$ cat src/rtl/lamp_mode_ctrl.sv
// Wall-switch lamp controller: off-on flicks inside the wait window step through
// colour patterns; staying off past the window turns the lamp off.
module lamp_mode_ctrl #(
  parameter int unsigned                   NUM_MODES  = 3,
  parameter int unsigned                   LED_W      = 4,
  parameter logic [NUM_MODES*LED_W-1:0]    PATTERNS   = 12'hC63,
  parameter int unsigned                   TICK_DIV   = 5000,
  parameter int unsigned                   WAIT_TICKS = 10000,
  localparam int unsigned                  MODE_W     = (NUM_MODES > 1) ? $clog2(NUM_MODES) : 1
) (
  input  logic              Sys_CLK,
  input  logic              Sys_RST,
  input  logic              sw_in,
  input  logic              mem_en,
  output logic [LED_W-1:0]  LED,
  output logic [MODE_W-1:0] mode_idx,
  output logic              lamp_on
);

  localparam int unsigned PRESC_W = $clog2(TICK_DIV);
  localparam int unsigned CNT_W   = $clog2(WAIT_TICKS + 1);

  localparam logic [PRESC_W-1:0] PrescLast = PRESC_W'(TICK_DIV - 1);
  localparam logic [CNT_W-1:0]   CntLast   = CNT_W'(WAIT_TICKS - 1);
  localparam logic [MODE_W-1:0]  ModeLast  = MODE_W'(NUM_MODES - 1);

  typedef enum logic [1:0] {
    StIdle = 2'd0,
    StOn   = 2'd1,
    StWait = 2'd2
  } state_e;

  state_e              state_q, state_d;
  logic                sw_q;
  logic [MODE_W-1:0]   mode_q, mode_d;
  logic [MODE_W-1:0]   last_q, last_d;
  logic [PRESC_W-1:0]  presc_q, presc_d;
  logic [CNT_W-1:0]    cnt_q, cnt_d;
  logic [LED_W-1:0]    led_q, led_d;
  logic                on_q, on_d;

  logic rise, fall, tick, expire;
  logic [MODE_W-1:0] next_mode;

  function automatic logic [LED_W-1:0] pattern_of(input logic [MODE_W-1:0] idx);
    return PATTERNS[idx*LED_W +: LED_W];
  endfunction

  // Next-state, counter and registered-output decode.
  always_comb begin
    state_d   = state_q;
    mode_d    = mode_q;
    last_d    = last_q;
    presc_d   = presc_q;
    cnt_d     = cnt_q;
    led_d     = '0;
    on_d      = 1'b0;
    next_mode = mode_q;
    rise      = sw_in & ~sw_q;
    fall      = ~sw_in & sw_q;
    tick      = (presc_q == PrescLast);
    expire    = tick && (cnt_q == CntLast);

    case (state_q)
      StIdle: begin
        if (rise) begin
          next_mode = mem_en ? last_q : '0;
          state_d   = StOn;
          mode_d    = next_mode;
          led_d     = pattern_of(next_mode);
          on_d      = 1'b1;
        end
      end
      StOn: begin
        if (fall) begin
          state_d = StWait;
          presc_d = '0;
          cnt_d   = '0;
        end else begin
          led_d = pattern_of(mode_q);
          on_d  = 1'b1;
        end
      end
      StWait: begin
        presc_d = tick ? '0 : presc_q + 1'b1;
        if (tick) begin
          cnt_d = cnt_q + 1'b1;
        end
        // A rise on the expiry edge still counts as a flick.
        if (rise) begin
          next_mode = (mode_q == ModeLast) ? '0 : mode_q + 1'b1;
          state_d   = StOn;
          mode_d    = next_mode;
          led_d     = pattern_of(next_mode);
          on_d      = 1'b1;
        end else if (expire) begin
          state_d = StIdle;
          last_d  = mode_q;
          presc_d = '0;
          cnt_d   = '0;
        end
      end
      default: begin
        state_d = StIdle;
      end
    endcase
  end

  // State and output registers with synchronous active-low reset.
  always_ff @(posedge Sys_CLK) begin
    if (!Sys_RST) begin
      state_q <= StIdle;
      sw_q    <= 1'b0;
      mode_q  <= '0;
      last_q  <= '0;
      presc_q <= '0;
      cnt_q   <= '0;
      led_q   <= '0;
      on_q    <= 1'b0;
    end else begin
      state_q <= state_d;
      sw_q    <= sw_in;
      mode_q  <= mode_d;
      last_q  <= last_d;
      presc_q <= presc_d;
      cnt_q   <= cnt_d;
      led_q   <= led_d;
      on_q    <= on_d;
    end
  end

  assign LED      = led_q;
  assign mode_idx = mode_q;
  assign lamp_on  = on_q;

endmodule

$ cat config.mk
export PLATFORM = asap7
export DESIGN_NAME = lamp_mode_ctrl
export DESIGN_NICKNAME = d
export VERILOG_FILES = /design/src/rtl/lamp_mode_ctrl.sv
export SDC_FILE = /design/constraint.sdc
export NUM_CORES = 1
export LEC_CHECK = 0
export BUFFER_PORTS_ARGS = -buffer_cell BUFx2_ASAP7_75t_R
export CAP_MARGIN = 30
export CORE_MARGIN = 1
export CORE_UTILIZATION = 28
export CORNER = TC
export CTS_CLUSTER_SIZE = 12
export DETAILED_ROUTE_END_ITERATION = 12
export GPL_ROUTABILITY_DRIVEN = 1
export PLACE_DENSITY = 0.57
export SYNTH_ARGS = -nofsm -noshare
export SYNTH_HDL_FRONTEND = slang
export SYNTH_SLANG_ARGS = --single-unit
$ cat constraint.sdc
# times in ps, capacitances in fF
create_clock -name Sys_CLK -period 380 [get_ports Sys_CLK]
set_clock_uncertainty 15 [all_clocks]
set_input_delay 19 -clock Sys_CLK [delete_from_list [all_inputs] [get_ports Sys_CLK]]
set_output_delay 19 -clock Sys_CLK [all_outputs]
set_load 2 [all_outputs]
==> results of run 1 <==
==> per-layer routing <==
metal | vias up | wire length, um | track usage
M7 | - | 0 | 0
M6 | 0 | 0 | 0
M5 | 0 | 6 | 0.00837
M4 | 5 | 41 | 0.0130
M3 | 112 | 264 | 0.0816
M2 | 1294 | 278 | 0.116
M1 | 987 | - | -
==> critical path: stages (launching register included) <==
cell      delay [ps]
DFFHQNx1          67
OR4x1             43
OR3x2             44
OR5x1             61
OR5x1             58
AND3x1            21
OA21x2            23
==> state kept, by name (all words and copies together), names as in the netlist <==
| register | cells |
|---|---|
| presc_q | 13 |
| LED | 4 |
| last_q | 2 |
| state_q | 2 |
| mode_idx | 2 |
| sw_q | 1 |
| lamp_on | 1 |
| cnt_q | 14 |
==> placed cells by master, fill, tap and decap left out <==
cell	Yosys	layout
OR4x1	9	9
AO211x2	1	1
OR3x2	1	1
BUFx4	0	5
BUFx10	0	1
AND3x1	25	25
AO221x1	2	2
OR3x1	14	14
OR5x1	6	6
OAI21x1	1	1
AO22x1	1	1
AND4x1	11	11
AO32x1	2	2
NAND2x1	7	7
OA211x2	9	9
INVx1	41	41
BUFx24	0	1
NOR3x1	1	1
BUFx2	8	13
BUFx3	1	3
OR2x2	7	7
AO21x1	19	19
DFFHQNx1	39	39
OA21x2	29	29
NOR2x1	17	17
XOR2x2	1	1
AND5x1	2	2
AND2x2	15	15
OA31x2	1	1
AOI21x1	3	3
==> through the flow <==
step / setup WS (ps) / power, mW / instances
after CTS: 45.5 / 0.250 / 365
after detailed placement: 46.4 / 0.149 / 355
final: 42.9 / 0.249 / 365
after global routing: 35.3 / 0.255 / 365
after global placement: 49.3 / 0.149 / 355
after floorplan: 59.8 / 0.146 / 273
==> logic make-up (layout without fill, tap and decap cells) <==
kind of cell    Yosys count  after routing  synth area share
buf+inv                  50             64            0.0772
simple gates            115            115             0.334
xor+xnor                  1              1           0.00503
compound gates           68             68             0.227
flops                    39             39             0.356
==> cells in the mapped netlist (all sizes together) <==
library cell	instances	area (um^2)
INV	41	1.79
DFFHQN	39	11.4
OA21	29	2.96
AND3	25	2.19
AO21	19	1.66
NOR2	17	1.49
AND2	15	1.31
OR3	15	1.33
AND4	11	1.12
BUF	9	0.671
OA211	9	1.05
OR4	9	0.919
NAND2	7	0.612
OR2	7	0.612
OR5	6	0.700
AOI21	3	0.350
AND5	2	0.233
AO221	2	0.292
AO32	2	0.233
AO211	1	0.233
AO22	1	0.131
NOR3	1	0.160
OA31	1	0.219
OAI21	1	0.117
XOR2	1	0.160
==> how the worst max path moves through the flow <==
stage / to / slack [ps]
finish: cnt_q[12]$_SDFFE_PN0P_ / 43
floorplan: cnt_q[12]$_SDFFE_PN0P_ / 60
detailed placement: cnt_q[12]$_SDFFE_PN0P_ / 46
global placement: cnt_q[12]$_SDFFE_PN0P_ / 49
CTS: cnt_q[12]$_SDFFE_PN0P_ / 45
global route: cnt_q[12]$_SDFFE_PN0P_ / 35
==> layout make-up <==
cell class / instances / area [um^2] / share of cell area
Clock buffer: 8 / 1.22 / 0.0341
Inverter: 41 / 1.79 / 0.0500
Sequential cell: 39 / 11.4 / 0.317
Timing Repair Buffer: 15 / 1.14 / 0.0317
Tap cell: 78 / 2.27 / 0.0634
Multi-Input combinational cell: 184 / 18.1 / 0.504
==> power groups by stage <==
stage	combinational, mW	clock, mW	sequential [mW]
after global routing	0.0196	0.110	0.126
after global placement	0.0184	0	0.131
after CTS	0.0187	0.106	0.125
after floorplan	0.0167	0	0.129
after detailed placement	0.0183	0	0.131
final	0.0186	0.105	0.125
==> key figures, run 1 <==
Place
  – Area after DPL: approximately 35 um^2
  – Port bufs: 10
  – RePlAce Congestion: between 0.5 and 0.6
  – HPWL Detailed: about 400 um

Clocking
  – TritonCTS Buffers: 5
  – Root Buffer: BUFx4
  – Hold_buf cts: 2
  – CTS tree: done
  – H-tree depth: 2
  – Post CTS Setup Buffer Count: 0
  – Bufs on Longest Clock Path: 2
  – Worst-skew pair later-pin latency: 56 ps
  – CTS clk-pin slew, worst paths: around 25 ps
  – Clk sinks: 39
  – Post-cts repair resize count: 0

Power
  – Net Sw Frac: 0.214
  – Clock Power Share: 0.421
  – Sw power: about 0.053 mW
  – Max IR drop VDD: 3030 uV
  – PwrDens: 6930 nW/um^2
  – Pleak: between 30 and 40 nW
  – Logic pwr share: 0.075
  – Internal power: about 0.20 mW
  – Flop pwr share: 0.504

Worst setup path
  – Setup CP Type: flop to flop
  – Critical Path Source: presc_q[9]$_SDFFE_PN0P_
  – Crit. End Element: flop
  – R2r startpoint: presc_q[9]$_SDFFE_PN0P_
  – Register-to-register setup slack: between 40 and 50 ps
  – Crit path DAT: 375 ps
  – Crit Path Max Fanout: 6
  – Type of origin of the critical path: flop
  – Worst-case reg-to-reg path depth: 6
  – Worst r2r dst: cnt_q[12]$_SDFFE_PN0P_
  – Crit path required time: 418 ps

Die
  – Core footprint: about 110 um^2
  – Die Wd: ~13 um
  – # IOs: 11
  – Die Ht: 12.7 um
  – # rows: 39
  – Starting Density: 0.285
  – Area of the die: around 160 um^2

STA
  – Relative slew slack: 0.750
  – Period utilisation layout: 0.887
  – Final setup fails: 0
  – Max-slew violation count: 0
  – Final hold viol count: 0
  – Final TNS setup: 0 ps
  – RSZ-0062 raised after global routing: no
  – Minimum clock period: around 340 ps
  – Hold WS: ~5.8 ps
  – Worst Max-Slew Pin Slew: around 80 ps
  – FMAX: ~3.0 GHz

Routing
  – Drt initial violations: 55
  – Final WL: 590 um
  – Drt first pass iters: 3
  – Drc violations: 0
  – Antenna viol nets, final: 0
  – Routed via count: between 2,000 and 2,500
  – Vias per cell: approximately 6.6
  – Drt wl/cell: 1.62 um

Status
  – Outcome: complete, no violations

Final layout
  – Fill count: ~530
  – Layout cell share with drive strength beyond 1: 0.303
  – ANT cells: 0
  – Area growth syn-to-layout: 12.4%
  – Layout Utilization: 0.320
  – Final Cell Area: 35.9 um^2
  – Final #Nets: between 200 and 300

Logic synthesis
  – Synth Net Count: 277
  – Sequential area share after synthesis: 0.356
  – Synthesized flop and latch total: 39
  – Post-Synthesis Cells: ~270
  – Syn Area/Cell: roughly 0.12 um^2
  – Synth Cell Area: around 32 um^2
  – Distinct cells, synth: 27
  – Synth warn: 1

Hold path
  – Hold Path Depth: 4
  – Min-Delay Endpoint: LED[2]$_SDFF_PN0_
  – Hold_sp: mem_en
  – Min-Delay Path Class: input port to flop

Global routing
  – Largest net degree at the start of global routing: 33
  – Total GRT Usage: 0.0448
  – Vias in the first global route: roughly 2,100
  – Grt total ovfl: 0
  – First-pass GRT wire length: 978 um

Job
  – Max-cap viol count: 0
Power figures use the tool's default switching activity.
==> run 2: changes to the inputs <==
- REMOVE_ABC_BUFFERS: not set -> 1
==> run 2 against run 1 <==
Non-clock buffer count rose by 2; first-iteration DRC count increased by 5.5%; setup slack gained 1.9 ps; core utilization decreased by 0.17 points; wire length is 0.17% lower; combinational power rose by 7%; largest power group unchanged; cell count is 0.55% higher; critical path depth unchanged; global-route usage barely moved; sequential cell count did not move; die area is the same; hold slack improved by 2.1 ps; critical path type unchanged.
==> key figures, run 2 (synthesis results as in run 1) <==
Place
  – Port bufs: 10 (unchanged)
  – HPWL Detailed: 417 um (+1.7%)
  – Pre-CTS WS: 45.4 ps (-0.934 ps)
  – Area after DPL: 34.7 um^2 (+0.51%)
  – RePlAce Congestion: 0.531 (+0.43%)
  – Placed insts: 357 (+0.56%)

Clocking
  – Worst-skew pair later-pin latency: 56 ps (about the same)
  – Post CTS Setup Buffer Count: 0 (unchanged)
  – CTS clk-pin slew, worst paths: 23 ps (-2 ps)
  – Root Buffer: BUFx4
  – Clk sinks: 39 (unchanged)
  – H-tree depth: 2 (unchanged)
  – CTS tree: done
  – Bufs on Longest Clock Path: 2 (unchanged)
  – TritonCTS Buffers: 5 (unchanged)
  – Post-cts repair resize count: 0 (unchanged)

STA
  – Final hold viol count: 0 (unchanged)
  – RSZ-0062 raised after global routing: no
  – Minimum clock period: 335 ps (-1.89 ps)
  – Relative slew slack: 0.697 (-0.0526)
  – Final TNS setup: 0 ps (unchanged)
  – FMAX: 2.98 GHz (+0.56%)
  – Max-slew violation count: 0 (unchanged)
  – Worst Max-Slew Pin Slew: 96.8 ps (+16.8 ps)
  – Hold WS: 7.91 ps (+2.06 ps)
  – Period utilisation layout: 0.882 (-0.00498)
  – Final setup fails: 0 (unchanged)
  – Final setup margin: 44.7 ps (+1.89 ps)

Final layout
  – Layout cell share with drive strength beyond 1: 0.308 (+0.00482)
  – Most flop-heavy register: cnt_q
  – Max FFs per register: 14 (unchanged)
  – Commonest non-fill, non-tap cells in the layout: 41 x INVx1, 39 x DFFHQNx1, 29 x OA21x2
  – Most common cell after layout, fill and taps aside: INVx1
  – Final std cells w/o fill: 367 (+0.55%)
  – Final Cell Area: 35.7 um^2 (-0.53%)
  – ANT cells: 0 (unchanged)
  – Area growth syn-to-layout: 11.8%
  – Fill count: 534 (+1.5%)
  – Layout Utilization: 0.319 (-0.00169)
  – Multi-input logic area: 18.1 um^2 (unchanged)
  – Final #Nets: 292 (+0.69%)
  – Register area: 11.4 um^2 (unchanged)

Routing
  – Routed via count: 2,369 (-1.2%)
  – Vias per cell: 6.46 (-1.7%)
  – Drc violations: 0 (unchanged)
  – Drt first pass iters: 4 (+1)
  – Drt wl/cell: 1.60 um (-0.71%)
  – Final WL: 589 um (-0.17%)
  – Antenna viol nets, final: 0 (unchanged)
  – Drt initial violations: 58 (+5.5%)

Worst setup path
  – Register-to-register setup slack: 45 ps (+2 ps)
  – R2r startpoint: presc_q[9]$_SDFFE_PN0P_
  – Worst-case reg-to-reg path depth: 6 (unchanged)
  – Crit path DAT: 373 ps (-2 ps)
  – Crit. End Element: flop
  – Setup CP Type: flop to flop
  – Critical Path Source: presc_q[9]$_SDFFE_PN0P_
  – Crit path required time: 418 ps (about the same)
  – Type of origin of the critical path: flop
  – Worst r2r dst: cnt_q[12]$_SDFFE_PN0P_
  – Crit Path Max Fanout: 6 (unchanged)

Power
  – Max IR drop VDD: 1990 uV (-34%)
  – Final Power: 0.224 mW (-9.9%)
  – Pleak: 33.1 nW (-0.96%)
  – Flop pwr share: 0.556 (+0.052)
  – PwrDens: 6280 nW/um^2 (-9.4%)
  – Clock Power Share: 0.355 (-0.066)
  – Net Sw Frac: 0.231 (+0.0166)
  – Logic pwr share: 0.089 (+0.014)
  – Internal power: 0.172 mW (-12%)
  – Sw power: 0.0517 mW (-2.9%)

Status
  – Outcome: complete, no violations

Die
  – Core footprint: 112 um^2 (unchanged)
  – Area of the die: 161 um^2 (unchanged)
  – Die Ht: 12.7 um (unchanged)
  – # rows: 39 (unchanged)
  – # IOs: 11 (unchanged)
  – Starting Density: 0.285 (unchanged)
  – Die Wd: 12.7 um (unchanged)

Hold path
  – Min-Delay Endpoint: LED[2]$_SDFF_PN0_
  – Hold_sp: mem_en
  – Min-Delay Path Class: input port to flop
  – Hold Path Depth: 4 (unchanged)

Global routing
  – Vias in the first global route: 2,103 (-1.1%)
  – Total GRT Usage: 0.0450 (+0.000131)
  – Grt total ovfl: 0 (unchanged)
  – First-pass GRT wire length: 957 um (-2.1%)
  – Largest net degree at the start of global routing: 33 (unchanged)

Job
  – Max-cap viol count: 0 (unchanged)
==> run 2: worst max-delay path by stage <==
stage,end,cells past startpoint,slack (ps)
2_1_floorplan,cnt_q[2]$_SDFFE_PN0P_,6,51
3_3_place_gp,cnt_q[12]$_SDFFE_PN0P_,6,49
3_5_place_dp,cnt_q[12]$_SDFFE_PN0P_,6,45
4_1_cts,cnt_q[12]$_SDFFE_PN0P_,6,46
5_1_grt,cnt_q[12]$_SDFFE_PN0P_,6,38
6_report,cnt_q[12]$_SDFFE_PN0P_,6,45
==> run 2: layer usage <==
metal  up-vias  wire (um)  share of wire  global-route usage
M5           0          8          0.014              0.0119
M2        1269        273           0.46               0.111
M1         991          -              -                   -
M4           9         42          0.071              0.0145
M7           -          0              0                   0
M6           0          0              0                   0
M3         100        265           0.45              0.0833
==> run 2: worst max-delay path, cell delays in order (launching register included) <==
cell      delay [ps]
DFFHQNx1          67
OR4x1             42
OR3x2             44
OR5x1             61
OR5x1             57
AND3x1            21
OA21x2            23
==> run 2: what timing repair did <==
| action | 4_1_cts | 5_1_grt |
|---|---|---|
| hold buffers | 2 | 0 |
| hold endpoints to repair | 4 | 0 |
| setup endpoints to repair | 0 | 0 |
==> run 2: cell type report <==
type	count	share of cell area
multi-input combinational	184	0.507
timing repair buffer	17	0.0368
sequential	39	0.319
clock buffer	8	0.0241
inverter	41	0.0502
tap	78	0.0637
==> run 2: power by group through the flow <==
stage	registers (mW)	logic, mW	clock network (mW)
floorplan	0.130	0.0128	0
global placement	0.130	0.0197	0
detailed placement	0.130	0.0197	0
CTS	0.125	0.0201	0.0812
global route	0.125	0.0209	0.0841
finish	0.125	0.0199	0.0796
==> run 3: changes to the inputs <==
- BUFFER_PORTS_ARGS: -buffer_cell BUFx2_ASAP7_75t_R -> not set
- DONT_BUFFER_PORTS: not set -> 1
- PLACE_DENSITY: 0.57 -> 0.56
- clock period: 380 -> 351 ps (I/O delays scaled with it)
==> run 3 against run 2 <==
Hold slack lost 2.2 ps; sequential share of layout area down 0.091 points; sequential cell count is the same; global-route usage grew 0.20 points; count of clock-buffer cells in the layout did not move; highest routed layer unchanged.
==> key figures, run 3 (synthesis results as in run 1) <==
Global routing
  – Total GRT Usage: 0.0469 (+0.00198)
  – Vias in the first global route: 2,222 (+5.7%)
  – First-pass GRT wire length: 1.00 mm (+4.9%)
  – Largest net degree at the start of global routing: 33 (unchanged)
  – Grt total ovfl: 0 (unchanged)

Hold path
  – Min-Delay Path Class: input port to flop

Clocking
  – H-tree depth: 2 (unchanged)
  – Clk sinks: 39 (unchanged)
  – Worst-skew pair later-pin latency: 55 ps (about the same)
  – TritonCTS Buffers: 5 (unchanged)
  – CTS clk-pin slew, worst paths: 23 ps (about the same)
  – Bufs on Longest Clock Path: 2 (unchanged)
  – Root Buffer: BUFx4
  – CTS tree: done
  – Post-cts repair resize count: 0 (unchanged)

Job
  – Max-cap viol count: 0 (unchanged)

Worst setup path
  – Crit path DAT: 364 ps (-9 ps)
  – Top Family by Delay on Critical Path: simple AND/OR/NAND/NOR gates
  – Type of origin of the critical path: flop
  – Slowest CP cell: OR5x1
  – Crit Path Max Fanout: 6 (unchanged)
  – Setup CP Type: flop to flop
  – Crit. End Element: flop
  – Cells along the critical path: OR4x1 -> OR3x2 -> OR5x1 -> OR5x1 -> AND3x1 -> OA21x2
  – Max incr delay on CP: 62 ps (-5 ps)
  – Crit path required time: 388 ps (-30 ps)
  – CP Buf/Inv Count: 0 (unchanged)
  – Most frequent CP cell: OR5x1

STA
  – RSZ-0062 raised after global routing: no
  – Final setup margin: 23.9 ps (-20.9 ps)
  – Final TNS setup: 0 ps (unchanged)
  – FMAX: 3.06 GHz (+2.5%)
  – Period utilisation layout: 0.932 (+0.0497)
  – Final setup fails: 0 (unchanged)
  – Hold WS: 5.68 ps (-2.23 ps)
  – Worst Max-Slew Pin Slew: 122 ps (+25.2 ps)
  – Final hold viol count: 0 (unchanged)
  – Max-slew violation count: 0 (unchanged)
  – Minimum clock period: 327 ps (-8.15 ps)
  – Relative slew slack: 0.619 (-0.0786)

Final layout
  – ANT cells: 0 (unchanged)
  – Area growth syn-to-layout: 12.2%
  – Layout cell share with drive strength beyond 1: 0.308 (unchanged)
  – Most common cell after layout, fill and taps aside: INVx1
  – Final std cells w/o fill: 367 (unchanged)
  – Most flop-heavy register: cnt_q
  – Layout Utilization: 0.320 (+0.000911)
  – Max FFs per register: 14 (unchanged)
  – Final Cell Area: 35.8 um^2 (+0.29%)
  – Commonest non-fill, non-tap cells in the layout: 41 x INVx1, 39 x DFFHQNx1, 29 x OA21x2
  – Final #Nets: 292 (unchanged)

Die
  – # IOs: 11 (unchanged)
  – # rows: 39 (unchanged)
  – Die Ht: 12.7 um (unchanged)
  – Die Wd: 12.7 um (unchanged)
  – Starting Density: 0.285 (unchanged)
  – Core footprint: 112 um^2 (unchanged)
  – Area of the die: 161 um^2 (unchanged)

Power
  – Sw power: 0.0551 mW (+6.7%)
  – Pleak: 33.9 nW (+2.5%)
  – Flop pwr share: 0.560 (+0.004)
  – Logic pwr share: 0.083 (-0.006)
  – PwrDens: 6720 nW/um^2 (+7.1%)
  – Internal power: 0.185 mW (+7.6%)
  – Final Power: 0.241 mW (+7.4%)
  – Max IR drop VDD: 2710 uV (+36%)
  – Net Sw Frac: 0.229 (-0.00140)
  – Clock Power Share: 0.356 (about the same)

Routing
  – Drt wl/cell: 1.66 um (+3.7%)
  – Vias per cell: 6.59 (+2.2%)
  – Final WL: 611 um (+3.7%)
  – Drt first pass iters: 3 (-1)
  – Drc violations: 0 (unchanged)
  – Antenna viol nets, final: 0 (unchanged)
  – Drt initial violations: 81 (+40%)
  – Routed via count: 2,420 (+2.2%)

Status
  – Outcome: complete, no violations

Place
  – Placed insts: 354 (-0.84%)
  – Port bufs: 0 (-10)
  – Area after DPL: 34.6 um^2 (-0.34%)
  – HPWL Detailed: 422 um (+1.3%)
  – RePlAce Congestion: 0.541 (+1.8%)
  – Pre-CTS WS: 28.7 ps (-16.7 ps)
-- run 3: routing by layer --
layer / GRT usage / routed length, um
M2: 0.114 / 277
M3: 0.0882 / 281
M4: 0.0152 / 42
M5: 0.0119 / 9
M6: 0 / 0
M7: 0 / 0
-- run 3: power groups by stage --
stage	sequential [mW]	clock [mW]	combinational (mW)
after CTS	0.135	0.0871	0.0202
after floorplan	0.141	0	0.0139
after global placement	0.141	0	0.0169
after global routing	0.135	0.0904	0.0211
final	0.135	0.0858	0.0200
after detailed placement	0.140	0	0.0169
-- run 3: tightest hold or removal path, stage by stage --
cell     delay [ps]
AND3x1           13
OA31x2           33
AO211x2          26
-- run 3: final timing paths --
kind | cells past startpoint | end | start | slack, ps
worst min register to register | 2 | presc_q[12]$_SDFFE_PN0P_ | presc_q[12]$_SDFFE_PN0P_ | 53
worst max-delay path | 6 | cnt_q[12]$_SDFFE_PN0P_ | presc_q[12]$_SDFFE_PN0P_ | 24
worst min-delay path | 3 | cnt_q[13]$_SDFFE_PN0P_ | Sys_RST | 6
worst max register to register | 6 | cnt_q[12]$_SDFFE_PN0P_ | presc_q[12]$_SDFFE_PN0P_ | 24
-- run 3: repair_timing --
item                                   in CTS  in global routing
setup endpoints to repair                   0                  0
hold buffers                                5                  0
setup buffers                               0                  0
endpoints found under the hold margin      36                  0
-- run 3: cell type report --
type	instances	area, um^2
fillers	543	76.2
multi-input cells	184	18.1
flip-flops and latches	39	11.4
well taps	78	2.27
inverters	41	1.79
repair buffers	17	1.41
clock buffers	8	0.860
